`src/rtl/ad9361_spi_arbiter.sv`:
```
// Two-requester round-robin arbiter and 24-bit single-byte SPI frame engine
// for the AD9361 4-wire control port, with read-data capture.
module ad9361_spi_arbiter #(
    parameter int unsigned CLK_DIV    = 4,
    parameter int unsigned GAP_CYCLES = 4
) (
    input  logic       sys_clk,
    input  logic       sys_nrst,
    input  logic       req0_valid,
    input  logic       req0_wr,
    input  logic [9:0] req0_addr,
    input  logic [7:0] req0_wdata,
    output logic       req0_ready,
    output logic       req0_done,
    output logic [7:0] req0_rdata,
    input  logic       req1_valid,
    input  logic       req1_wr,
    input  logic [9:0] req1_addr,
    input  logic [7:0] req1_wdata,
    output logic       req1_ready,
    output logic       req1_done,
    output logic [7:0] req1_rdata,
    output logic       spi_cs,
    output logic       spi_sclk,
    output logic       spi_mosi,
    input  logic       spi_miso,
    output logic       busy,
    output logic       grant
);

    localparam int unsigned FRAME_W = 24;
    localparam int unsigned BIT_W   = 5;
    localparam int unsigned CNT_MAX = (CLK_DIV > GAP_CYCLES) ? CLK_DIV : GAP_CYCLES;
    localparam int unsigned CNT_W   = $clog2(CNT_MAX + 1);

    localparam logic [CNT_W-1:0] DIV_LAST = CNT_W'(CLK_DIV - 1);
    localparam logic [CNT_W-1:0] GAP_LAST = CNT_W'(GAP_CYCLES - 1);
    localparam logic [BIT_W-1:0] BIT_LAST = BIT_W'(FRAME_W - 1);

    typedef enum logic [2:0] {
        IDLE,
        SETUP,
        SHIFT,
        HOLD,
        DONE,
        GAP
    } state_t;

    state_t               state;
    logic [CNT_W-1:0]     cnt;
    logic [BIT_W-1:0]     bit_cnt;
    logic [FRAME_W-1:0]   frame;
    logic                 is_wr;
    logic [7:0]           rx;
    logic                 rr_last;

    logic                 accept_c;
    logic                 sel_wr_c;
    logic [9:0]           sel_addr_c;
    logic [7:0]           sel_wdata_c;
    logic [FRAME_W-1:0]   frame_c;

    // Round-robin arbitration: on contention the requester not granted last wins.
    assign req0_ready = sys_nrst && (state == IDLE) && req0_valid && (!req1_valid || rr_last);
    assign req1_ready = sys_nrst && (state == IDLE) && req1_valid && (!req0_valid || !rr_last);
    assign accept_c   = req0_ready || req1_ready;

    // Mux the winning request into the outgoing frame word.
    always_comb begin
        sel_wr_c    = req0_wr;
        sel_addr_c  = req0_addr;
        sel_wdata_c = req0_wdata;
        if (req1_ready) begin
            sel_wr_c    = req1_wr;
            sel_addr_c  = req1_addr;
            sel_wdata_c = req1_wdata;
        end
        frame_c = {sel_wr_c, 3'b000, 2'b00, sel_addr_c, (sel_wr_c ? sel_wdata_c : 8'h00)};
    end

    // Frame sequencer: arbitration, SCLK generation, MOSI shift, MISO capture, done/rdata.
    always_ff @(posedge sys_clk) begin
        if (!sys_nrst) begin
            state      <= IDLE;
            cnt        <= '0;
            bit_cnt    <= '0;
            frame      <= '0;
            is_wr      <= 1'b0;
            rx         <= '0;
            rr_last    <= 1'b1;
            grant      <= 1'b0;
            busy       <= 1'b0;
            spi_cs     <= 1'b1;
            spi_sclk   <= 1'b0;
            spi_mosi   <= 1'b0;
            req0_done  <= 1'b0;
            req1_done  <= 1'b0;
            req0_rdata <= '0;
            req1_rdata <= '0;
        end else begin
            req0_done <= 1'b0;
            req1_done <= 1'b0;
            case (state)
                IDLE: begin
                    if (accept_c) begin
                        grant    <= req1_ready;
                        rr_last  <= req1_ready;
                        frame    <= frame_c;
                        is_wr    <= sel_wr_c;
                        spi_mosi <= frame_c[FRAME_W-1];
                        spi_cs   <= 1'b0;
                        spi_sclk <= 1'b0;
                        busy     <= 1'b1;
                        cnt      <= '0;
                        bit_cnt  <= '0;
                        state    <= SETUP;
                    end
                end
                SETUP: begin
                    if (cnt == DIV_LAST) begin
                        cnt   <= '0;
                        state <= SHIFT;
                    end else begin
                        cnt <= cnt + CNT_W'(1);
                    end
                end
                SHIFT: begin
                    // MISO is sampled at the end of the first SCLK-high cycle.
                    if (spi_sclk && (cnt == '0)) begin
                        rx <= {rx[6:0], spi_miso};
                    end
                    if (cnt == DIV_LAST) begin
                        cnt <= '0;
                        if (!spi_sclk) begin
                            spi_sclk <= 1'b1;
                        end else begin
                            spi_sclk <= 1'b0;
                            if (bit_cnt == BIT_LAST) begin
                                state <= HOLD;
                            end else begin
                                bit_cnt  <= bit_cnt + BIT_W'(1);
                                frame    <= {frame[FRAME_W-2:0], frame[FRAME_W-1]};
                                spi_mosi <= frame[FRAME_W-2];
                            end
                        end
                    end else begin
                        cnt <= cnt + CNT_W'(1);
                    end
                end
                HOLD: begin
                    if (cnt == DIV_LAST) begin
                        cnt      <= '0;
                        spi_cs   <= 1'b1;
                        spi_mosi <= 1'b0;
                        state    <= DONE;
                        if (grant) begin
                            req1_done  <= 1'b1;
                            req1_rdata <= is_wr ? 8'h00 : rx;
                        end else begin
                            req0_done  <= 1'b1;
                            req0_rdata <= is_wr ? 8'h00 : rx;
                        end
                    end else begin
                        cnt <= cnt + CNT_W'(1);
                    end
                end
                DONE: begin
                    cnt   <= '0;
                    state <= GAP;
                end
                GAP: begin
                    if (cnt == GAP_LAST) begin
                        cnt   <= '0;
                        busy  <= 1'b0;
                        state <= IDLE;
                    end else begin
                        cnt <= cnt + CNT_W'(1);
                    end
                end
                default: state <= IDLE;
            endcase
        end
    end

endmodule

```
`config.mk`:
```
export PLATFORM = ihp-sg13g2
export DESIGN_NAME = ad9361_spi_arbiter
export DESIGN_NICKNAME = d
export VERILOG_FILES = /design/src/rtl/ad9361_spi_arbiter.sv
export SDC_FILE = /design/constraint.sdc
export NUM_CORES = 1
export LEC_CHECK = 0
export BUFFER_PORTS_ARGS = -buffer_cell sg13g2_buf_2
export CORE_MARGIN = 20
export CORE_UTILIZATION = 49
export DETAILED_ROUTE_END_ITERATION = 6
export PLACE_DENSITY_LB_ADDON = 0.25
export SKIP_CTS_REPAIR_TIMING = 1
export SLEW_MARGIN = 20
export SYNTH_ARGS = -nofsm -noshare
export SYNTH_HDL_FRONTEND = slang
export SYNTH_SLANG_ARGS = --single-unit
```
`constraint.sdc`:
```
create_clock -name sys_clk -period 3.5 [get_ports sys_clk]
set_input_delay 0.175 -clock sys_clk [delete_from_list [all_inputs] [get_ports sys_clk]]
set_output_delay 0.175 -clock sys_clk [all_outputs]
set_load 0.01 [all_outputs]
```
; Word-level counts from Yosys, hierarchy flattened
; Cells that the tools add are included.
[op_classes]
add_sub_neg = 2
n_mul = 0
div = 0
order_cmp = 0
n_eq_ne = 15
shifts = 0
muxes = 42
bitwise_logic = 1
reduce_logical = 32
[op_table]
columns = op, count
row1 = $mux 24, 4
row2 = $pmux 24 s2, 1
row3 = $mux 3, 9
row4 = $mux 8, 3
row5 = $mux 5, 4
row6 = $pmux 3 s6, 1
row7 = $reduce_and 3->1, 6
row8 = $ne 2x2->1 const B, 8
row9 = $mux 1, 13
row10 = $mux 10, 1
row11 = $pmux 5 s2, 1
row12 = $eq 3x2->1 const B, 3
row13 = $pmux 3 s3, 1
row14 = $reduce_and 7->1, 1
row15 = $eq 3x3->1 const B, 2
row16 = $logic_and 1x1->1, 6
row17 = $logic_not 3->1, 2
row18 = $pmux 1 s2, 3
row19 = $reduce_and 2->1, 3
row20 = $reduce_and 6->1, 1
row21 = $reduce_bool 2->1, 3
row22 = $reduce_bool 3->1, 2
row23 = $add 5x1->5 const B, 1
row24 = $eq 5x5->1 const B, 1
row25 = 8 further kinds, 12
[totals]
regBits = 68
latchBits = 0
ramBits = 0
rom_bits = 0
input_bits = 43
output_inout_bits = 25
wordCells = 108
n_memories = 0

; Logic depth before layout (Yosys ltp)
; Gate-level depths: netlist of run 1.
[logic_depth]
depth_word = 8
ltp_mapped = 8
mapped_depth_nobuf = 6

; Worst setup path after synthesis of run 1
; OpenSTA, ideal clock, no wires.
[synth_path]
path_kind = register to register
startpoint = register state[0]
endpoint = register frame[21]
setup_ns = 0.126
t_arrival_ns = 1.075
required_ns = 3.374
setup_slack_ns = 2.298
stages_incl_launch_ff = 8
path_buffers = 2
period_less_slack_ns = 1.202
cell_sequence = dfrbpq_1 or2_2 nor4_2 a21o_1 buf_8 buf_16 nand3_1 a21oi_1
[synth_via]
elab_chain_cells = 7
elab_cells_between_ends = 15
cone_classes = eq/ne: 5 / mux: 1 / reduce/logical: 9
[synth_rtl]
columns = element, line
row1 = from (decl), 49  ; state_t state;
row2 = from (signal assigned), 84  ; state <= IDLE;
row3 = from (signal assigned), 116  ; state <= SETUP;
row4 = from (signal assigned), 122  ; state <= SHIFT;
row5 = $logic_not 3->1, "64, 65, 103"
row6 = $logic_and 1x1->1, "64, 65"
row7 = "$logic_and 1x1->1, on equally long branches (2 in a row)", "64, 65"
row8 = $logic_or 1x1->1, 66  ; assign accept_c = req0_ready || req1_ready;
row9 = $ne 2x2->1 (no source line), --
row10 = $reduce_and 5->1 (no source line), --
row11 = to (signal assigned), 108  ; frame <= frame_c;
row12 = to (signal assigned), 142  ; frame <= {frame[FRAME_W-2:0], frame[FRAME_W-1]};
row13 = to (decl), 52  ; logic [FRAME_W-1:0] frame;
; Several ways; a longest one is shown, not always the timed one.
; A chain may end at the register's enable or synchronous reset.

; Final worst setup path of run 1
[layout_path]
startpoint = register state[2]
endpoint = output port req1_ready
[layout_via]
elab_chain_cells = 4
[layout_rtl]
columns = element, line
row1 = $logic_not 3->1, 65  ; assign req1_ready = sys_nrst && (state == IDLE) && req1_valid && (!req0_valid || !rr_last);
row2 = $logic_and 1x1->1 (3 in a row), 65
row3 = to (decl), 20  ; output logic req1_ready,
; No other way between the ends.

==> summary.md, run 1 <==
| Metric | Value |
|---|---|
| Worst setup EP type | `output pin` |
| Internal | `1.469 mW` |
| CTS tree | `done` |
| CP Launch Type | `flip-flop` |
| Fin nets | `622` |
| Final worst slack | `1.370 ns` |
| Setup slack, reg-to-reg | `1.55 ns` |
| Pwr per Cell Area | `215.3 nW/um^2` |
| CP top delay family | `buffers and inverters` |
| Worst Max-Slew Pin Slew | `0.4217 ns` |
| Initial antenna violation count | `0` |
| Yosys warns | `1` |
| CTS Buffer Depth | `2` |
| Vias in the first global route | `3,487` |
| Global-route Metal3 utilization | `0.1207` |
| TAP cells | `0` |
| Post-Route Setup TNS | `0 ns` |
| Via count | `3,356` |
| First-pass iteration count of the detailed router | `4` |
| H-tree depth | `4` |
| Core area | `~13,000 sq um` |
| CP max-delay cell | `nand4_1` |
| Power share of the clock group | `0.329` |
| RSZ-0062 raised after global routing | `false` |
| Failing checks | `max-fanout violations` |
| Sequential cell area | `3331 sq um` |
| Layout Cells excl Fill | `589` |
| Post-synthesis cell count | `422` |
| Layout Area Growth over Synthesis | `21.17%` |
| Chip Height | `157.6 um` |
| WP buf/inv | `4` |
| CP max FO | `8` |
| Compound-Gate Fraction of Synth Area | `0.1921` |
| Post-synthesis mux area share | `0.02676` |
| Final Max Tran Viols | `0` |
| Crit path required time | `roughly 3.3 ns` |
| Inserted Clock Buffers | `17` |
| Diodes inserted | `0` |
| Kind of critical path | `reg -> out` |
| Slowest stage delay, CP | `0.43 ns` |
| Fraction of layout cells with a size suffix above 1 | `0.1579` |
| GR Util Metal4 | `0` |
| First-pass GRT wire length | `21,810 um` |
| Multi-input combinational cell area | `2950 sq um` |
| Busiest grt layer | `Metal2` |
| Metal2 Track Usage GR | `0.2002` |
| Crit share post-route | `0.6087` |
| Antenna viol nets, final | `0` |
| Period minus WS final | `2.130 ns` |
| Max-fanout violation count | `1` |
| Max VDD drop | `about 5100 uV` |
| Total I/O pin count | `68` |
| Largest net degree at the start of global routing | `17` |
| Post-synthesis simple-gate area fraction | `0.2141` |
| Outcome | `finished with violations` |
| Sequential share of the synthesized area | `0.4913` |
| Reg power frac | `0.611` |
| Die footprint | `about 25,000 sq um` |
| HP Class | `in -> reg` |
| CTS sink cnt | `68` |
| # fillers | `roughly 700` |
| Final setup viols | `0` |
| Vias per cell | `5.698` |
| Rel. slew slack | `0.8318` |
| DRT iter0 DRCs | `182` |
| Crit path cell chain | `buf_1, nor3_2, nand4_1, inv_1, buf_1, buf_2` |
| GRT Total Usage | `0.07794` |
| Placement Setup Slack | `1.591 ns` |
| Synthesized area | `6780 sq um` |
| Drt total wl | `about 14,000 um` |
| Die Span X | `approximately 160 um` |
| Total of max-cap violations | `0` |
| Sw frac | `0.1694` |
| Port Buffer Count | `67` |
| Placer Congestion | `0.5333` |
| Worst-path clk slew | `~0.030 ns` |
| Synthesized flop and latch total | `68` |
| Library cells used by synthesis | `36` |
| Row count | `30` |
| Wire per inst | `23.04 um` |
| Clock Latency Late Sink | `between 0.3 and 0.4 ns` |
| Max frequency | `469.4 MHz` |
| Main combinational cell family by area after synthesis | `simple AND/OR/NAND/NOR gates` |
| Gate power share | `0.059` |
| Avg Inst Size Synth | `16.07 sq um` |
| Clk_skew | `0.006392 ns` |
| Crit-path most repeated cell | `buf_1` |
| Placed Instances | `560` |
| Placed wire-length estimate | `approximately 11,000 um` |
| # DRC | `0` |
| Xor and xnor area share after synthesis | `0.002141` |
| Root buffer cell | `buf_4` |
| NetSw | `0.2997 mW` |
| GRT Residual Overflow | `0` |
| Lkg Pwr | `359.9 nW` |
| WP data arrival | `approximately 2.0 ns` |
| Initial Util | `0.5105` |
| Final Hold Fails | `0` |
power groups by stage:
stage | Combinational [mW] | Clock (mW) | Sequential (mW)
3_3_place_gp | 0.101 | 0 | 1.09
2_1_floorplan | 0.0733 | 0 | 1.09
4_1_cts | 0.103 | 0.596 | 1.08
5_1_grt | 0.117 | 0.631 | 1.08
3_5_place_dp | 0.103 | 0 | 1.09
6_report | 0.105 | 0.582 | 1.08
area by class of cell:
cell class                      instances  share of cell area
Inverter                               14            0.009496
Multi-Input combinational cell        302              0.3591
Clock inverter                         12            0.007951
Clock buffer                           17             0.04770
Timing Repair Buffer                  108              0.1102
Tie cell                               68             0.06007
Sequential cell                        68              0.4055
per-layer routing:
layer | vias up | wire length, um
Metal5 | - | 0
Metal3 | 61 | 5878
Metal1 | 1791 | -
Metal2 | 1504 | 7405
Metal4 | 0 | 289
synth_stat cells:
master	count	share of area
dfrbpq_1	68	0.49
o21ai_1	60	0.080
a21oi_1	51	0.068
nand3_1	38	0.051
nand2_1	31	0.033
buf_1	24	0.026
and2_1	21	0.028
inv_1	13	0.010
nor2_1	13	0.014
nor2b_1	13	0.017
nand2b_1	12	0.016
a221oi_1	11	0.024
mux2_1	10	0.027
a21o_1	9	0.017
nand4_1	6	0.0096
nor3_1	5	0.0067
buf_4	4	0.0086
buf_8	4	0.014
buf_2	3	0.0040
nand3b_1	3	0.0056
a22oi_1	2	0.0032
and3_1	2	0.0037
nand2b_2	2	0.0043
nor2_2	2	0.0032
nor4_1	2	0.0032
nor4_2	2	0.0064
or4_1	2	0.0043
and4_1	1	0.0021
buf_16	1	0.0067
dlygate4sd2_1	1	0.0021
inv_2	1	0.0011
nor3_2	1	0.0024
or2_1	1	0.0013
or2_2	1	0.0016
tiehi	1	0.0011
xnor2_1	1	0.0021
cell families (layout without fill, tap and decap cells):
family,count (synthesis),count (layout)
AND/OR/NAND/NOR,158,158
AO/OA/AOI/OAI,133,133
flip-flops,68,68
buffers and inverters,51,151
multiplexers,10,10
other,1,68
XOR/XNOR,1,1
per-stage QoR:
stage | instance area (sq um) | utilization | total power [mW] | hold WS (ns)
6_report | 8216 | 0.6186 | 1.769 | 0.03834
5_1_grt | 8216 | 0.6186 | 1.831 | 0.02187
4_1_cts | 8216 | 0.6186 | 1.781 | 0.01992
3_5_place_dp | 7758 | 0.5842 | 1.195 | 0.2828
3_3_place_gp | 7758 | 0.5842 | 1.193 | 0.2773
2_1_floorplan | 7267 | - | 1.163 | 0.2603
state kept, by name, summed over array words and instances (netlist names), 3 cells and up:
name,cells
req0_rdata,8
cnt,3
frame,24
state,3
bit_cnt,5
req1_rdata,8
rx,8
path summary, 6_finish.rpt:
check | from | endpoint | cells after the start
min | sys_nrst | frame[4] | 3
max | state[2] | req1_ready | 6
min reg2reg | frame[10] | frame[10] | 2
max reg2reg | state[2] | frame[7] | 8
worst min-delay path, delay by kind of cell:
| kind | cells | cell delay (ns) |
|---|---|---|
| buffers and inverters | 1 | 0.08 |
| AO/OA/AOI/OAI | 2 | 0.08 |
layout by cell type (no fill, tap or decap), drive strengths merged, types with 3 or more instances in the layout:
cell type / count
a21o: 9
a21oi: 51
a221oi: 11
and2: 21
buf: 125
dfrbpq: 68
inv: 26
mux2: 10
nand2: 31
nand2b: 14
nand3: 38
nand3b: 3
nand4: 6
nor2: 15
nor2b: 13
nor3: 6
nor4: 4
o21ai: 60
tiehi: 68
(Power assumes the default switching activity.)
==> run 2: changes to the inputs <==
clock period = 2.2 ns   (was 3.5 ns; I/O delays follow)
==> summary.md, run 2 (synthesized netlist as in run 1, its figures left out) <==
| Metric | Value |
|---|---|
| TAP cells | `0` |
| Placed cell areas | `7780 sq um` |
| Placed Instances | `563` |
| Power share of the clock group | `0.328` |
| CTS tree | `done` |
| CTS sink cnt | `68` |
| GRT Residual Overflow | `0` |
| Die Span X | `157.6 um` |
| Fin nets | `627` |
| RSZ-0062 raised after global routing | `false` |
| Row count | `30` |
| CP max-delay cell | `nand4_1` |
| Fin Hold WS | `0.03077 ns` |
| Fraction of layout cells with a size suffix above 1 | `0.1566` |
| Max VDD drop | `slightly below 6000 uV` |
| Rel. slew slack | `0.8666` |
| Busiest grt layer | `Metal2` |
| Sw frac | `0.1679` |
| Via count | `3,370` |
| Kind of critical path | `reg -> out` |
| Layout Area Growth over Synthesis | `21.97%` |
| Crit path required time | `~2.1 ns` |
| Max-fanout violation count | `1` |
| GR Util Metal4 | `0` |
| NetSw | `0.4720 mW` |
| Root buffer cell | `buf_4` |
| Sequential cell area | `3331 sq um` |
| Metal2 Track Usage GR | `0.1890` |
| DRT iter0 DRCs | `140` |
| Internal | `2.339 mW` |
| Period minus WS final | `roughly 1.9 ns` |
| Crit share post-route | `0.8434` |
| CTS Buffer Depth | `2` |
| Failing checks | `max-fanout violations` |
| First-pass GRT wire length | `20,810 um` |
| Fin area | `between 8000 and 9000 sq um` |
| Lkg Pwr | `~350 nW` |
| Max frequency | `~540 MHz` |
| Total of max-cap violations | `0` |
| H-tree depth | `4` |
| Commonest non-fill, non-tap cells in the layout | `68 x dfrbpq_1, 68 x tiehi, 67 x buf_2` |
| Die footprint | `24,850 sq um` |
| Worst setup EP type | `output pin` |
| Max FFs per register | `24` |
| Port Buffer Count | `67` |
| Crit path cell chain | `nor3_2, nand4_1, inv_1, buf_1, buf_2` |
| HP Class | `in -> reg` |
| # fillers | `717` |
| Slowest stage delay, CP | `0.36 ns` |
| Global-route Metal3 utilization | `0.1187` |
| Worst-path clk slew | `0.03 ns` |
| Layout Cells excl Fill | `594` |
| WP data arrival | `1.75 ns` |
| Worst hold start | `req1_addr[3]` |
| Reg power frac | `0.612` |
| Clock Latency Late Sink | `0.34 ns` |
| Reg2reg end | `frame[4]` |
| CP max FO | `8` |
| Reg with most FFs | `frame` |
| # DRC | `0` |
| Setup slack, reg-to-reg | `0.46 ns` |
| Clk_skew | `0.004921 ns` |
| First-pass iteration count of the detailed router | `4` |
| Worst Max-Slew Pin Slew | `0.3346 ns` |
| Placed wire-length estimate | `10,400 um` |
| Post-Route Setup TNS | `0 ns` |
| Final Hold Fails | `0` |
| GRT Total Usage | `0.07492` |
| Initial antenna violation count | `0` |
| Wire per inst | `22.26 um` |
| CP Launch Type | `flip-flop` |
| R2r worst-path depth | `7` |
| Worst Hold Depth | `3` |
| Diodes inserted | `0` |
| Multi-input combinational cell area | `2950 sq um` |
| Chip Height | `between 150 and 200 um` |
| Largest net degree at the start of global routing | `17` |
| Pwr per Cell Area | `340.0 nW/um^2` |
| Gate power share | `0.060` |
| Core area | `13,280 sq um` |
| Final Max Tran Viols | `0` |
| Outcome | `finished with violations` |
| Antenna viol nets, final | `0` |
| Worst Hold End | `frame[11]` |
| Final setup viols | `0` |
| RR Startpoint | `state[0]` |
| Vias per cell | `5.673` |
| Total I/O pin count | `68` |
| Drt total wl | `13,230 um` |
| Placer Congestion | `0.5365` |
| Vias in the first global route | `3,410` |
| Initial Util | `0.5105` |
| Inserted Clock Buffers | `17` |
==> run 2: cell count changes in the layout (fill, tap and decap cells not counted) <==
cell / previous run / this run
buf_1: 41 / 44
dlygate4sd3_1: 0 / 2
==> run 2: per-layer routing <==
metal / vias to the layer above / wire length [um]
Metal3: 60 / 5741
Metal1: 1801 / -
Metal2: 1509 / 7223
Metal4: 0 / 260
Metal5: - / 0
==> run 2: worst max-delay path, delay by kind of cell (launching register included) <==
kind | cells | cell delay [ns]
and+or+nand+nor | 2 | 0.57
DFF | 1 | 0.25
buffers and inverters | 3 | 0.59
==> run 2: final cells by class <==
cell class                      instances  share of cell area
Sequential cell                        68              0.4028
Multi-Input combinational cell        302              0.3567
Timing Repair Buffer                  113              0.1161
Tie cell                               68             0.05968
Clock buffer                           17             0.04739
Inverter                               14            0.009434
Clock inverter                         12            0.007898
==> run 2: metrics by stage <==
step                      setup WS (ns)  power [mW]    util
final                            0.3446       2.812  0.6227
after global routing             0.1547       2.900  0.6227
after CTS                        0.3398       2.824  0.6202
after detailed placement         0.4916       1.900  0.5858
after global placement           0.5130       1.897  0.5858
after floorplan                  0.9984       1.850       -
==> run 2: worst max path at each step <==
stage	start	end	cells after the start
2_1_floorplan	state[0]	frame[21]	7
6_report	state[0]	req1_ready	5
3_3_place_gp	state[0]	frame[4]	7
4_1_cts	state[0]	req1_ready	5
3_5_place_dp	state[0]	frame[4]	7
5_1_grt	state[0]	req1_ready	5
==> run 2: power groups by stage <==
stage | clock network (mW) | logic, mW | registers (mW)
2_1_floorplan | 0 | 0.117 | 1.73
3_3_place_gp | 0 | 0.159 | 1.74
3_5_place_dp | 0 | 0.162 | 1.74
4_1_cts | 0.941 | 0.163 | 1.72
5_1_grt | 0.990 | 0.188 | 1.72
6_report | 0.922 | 0.168 | 1.72
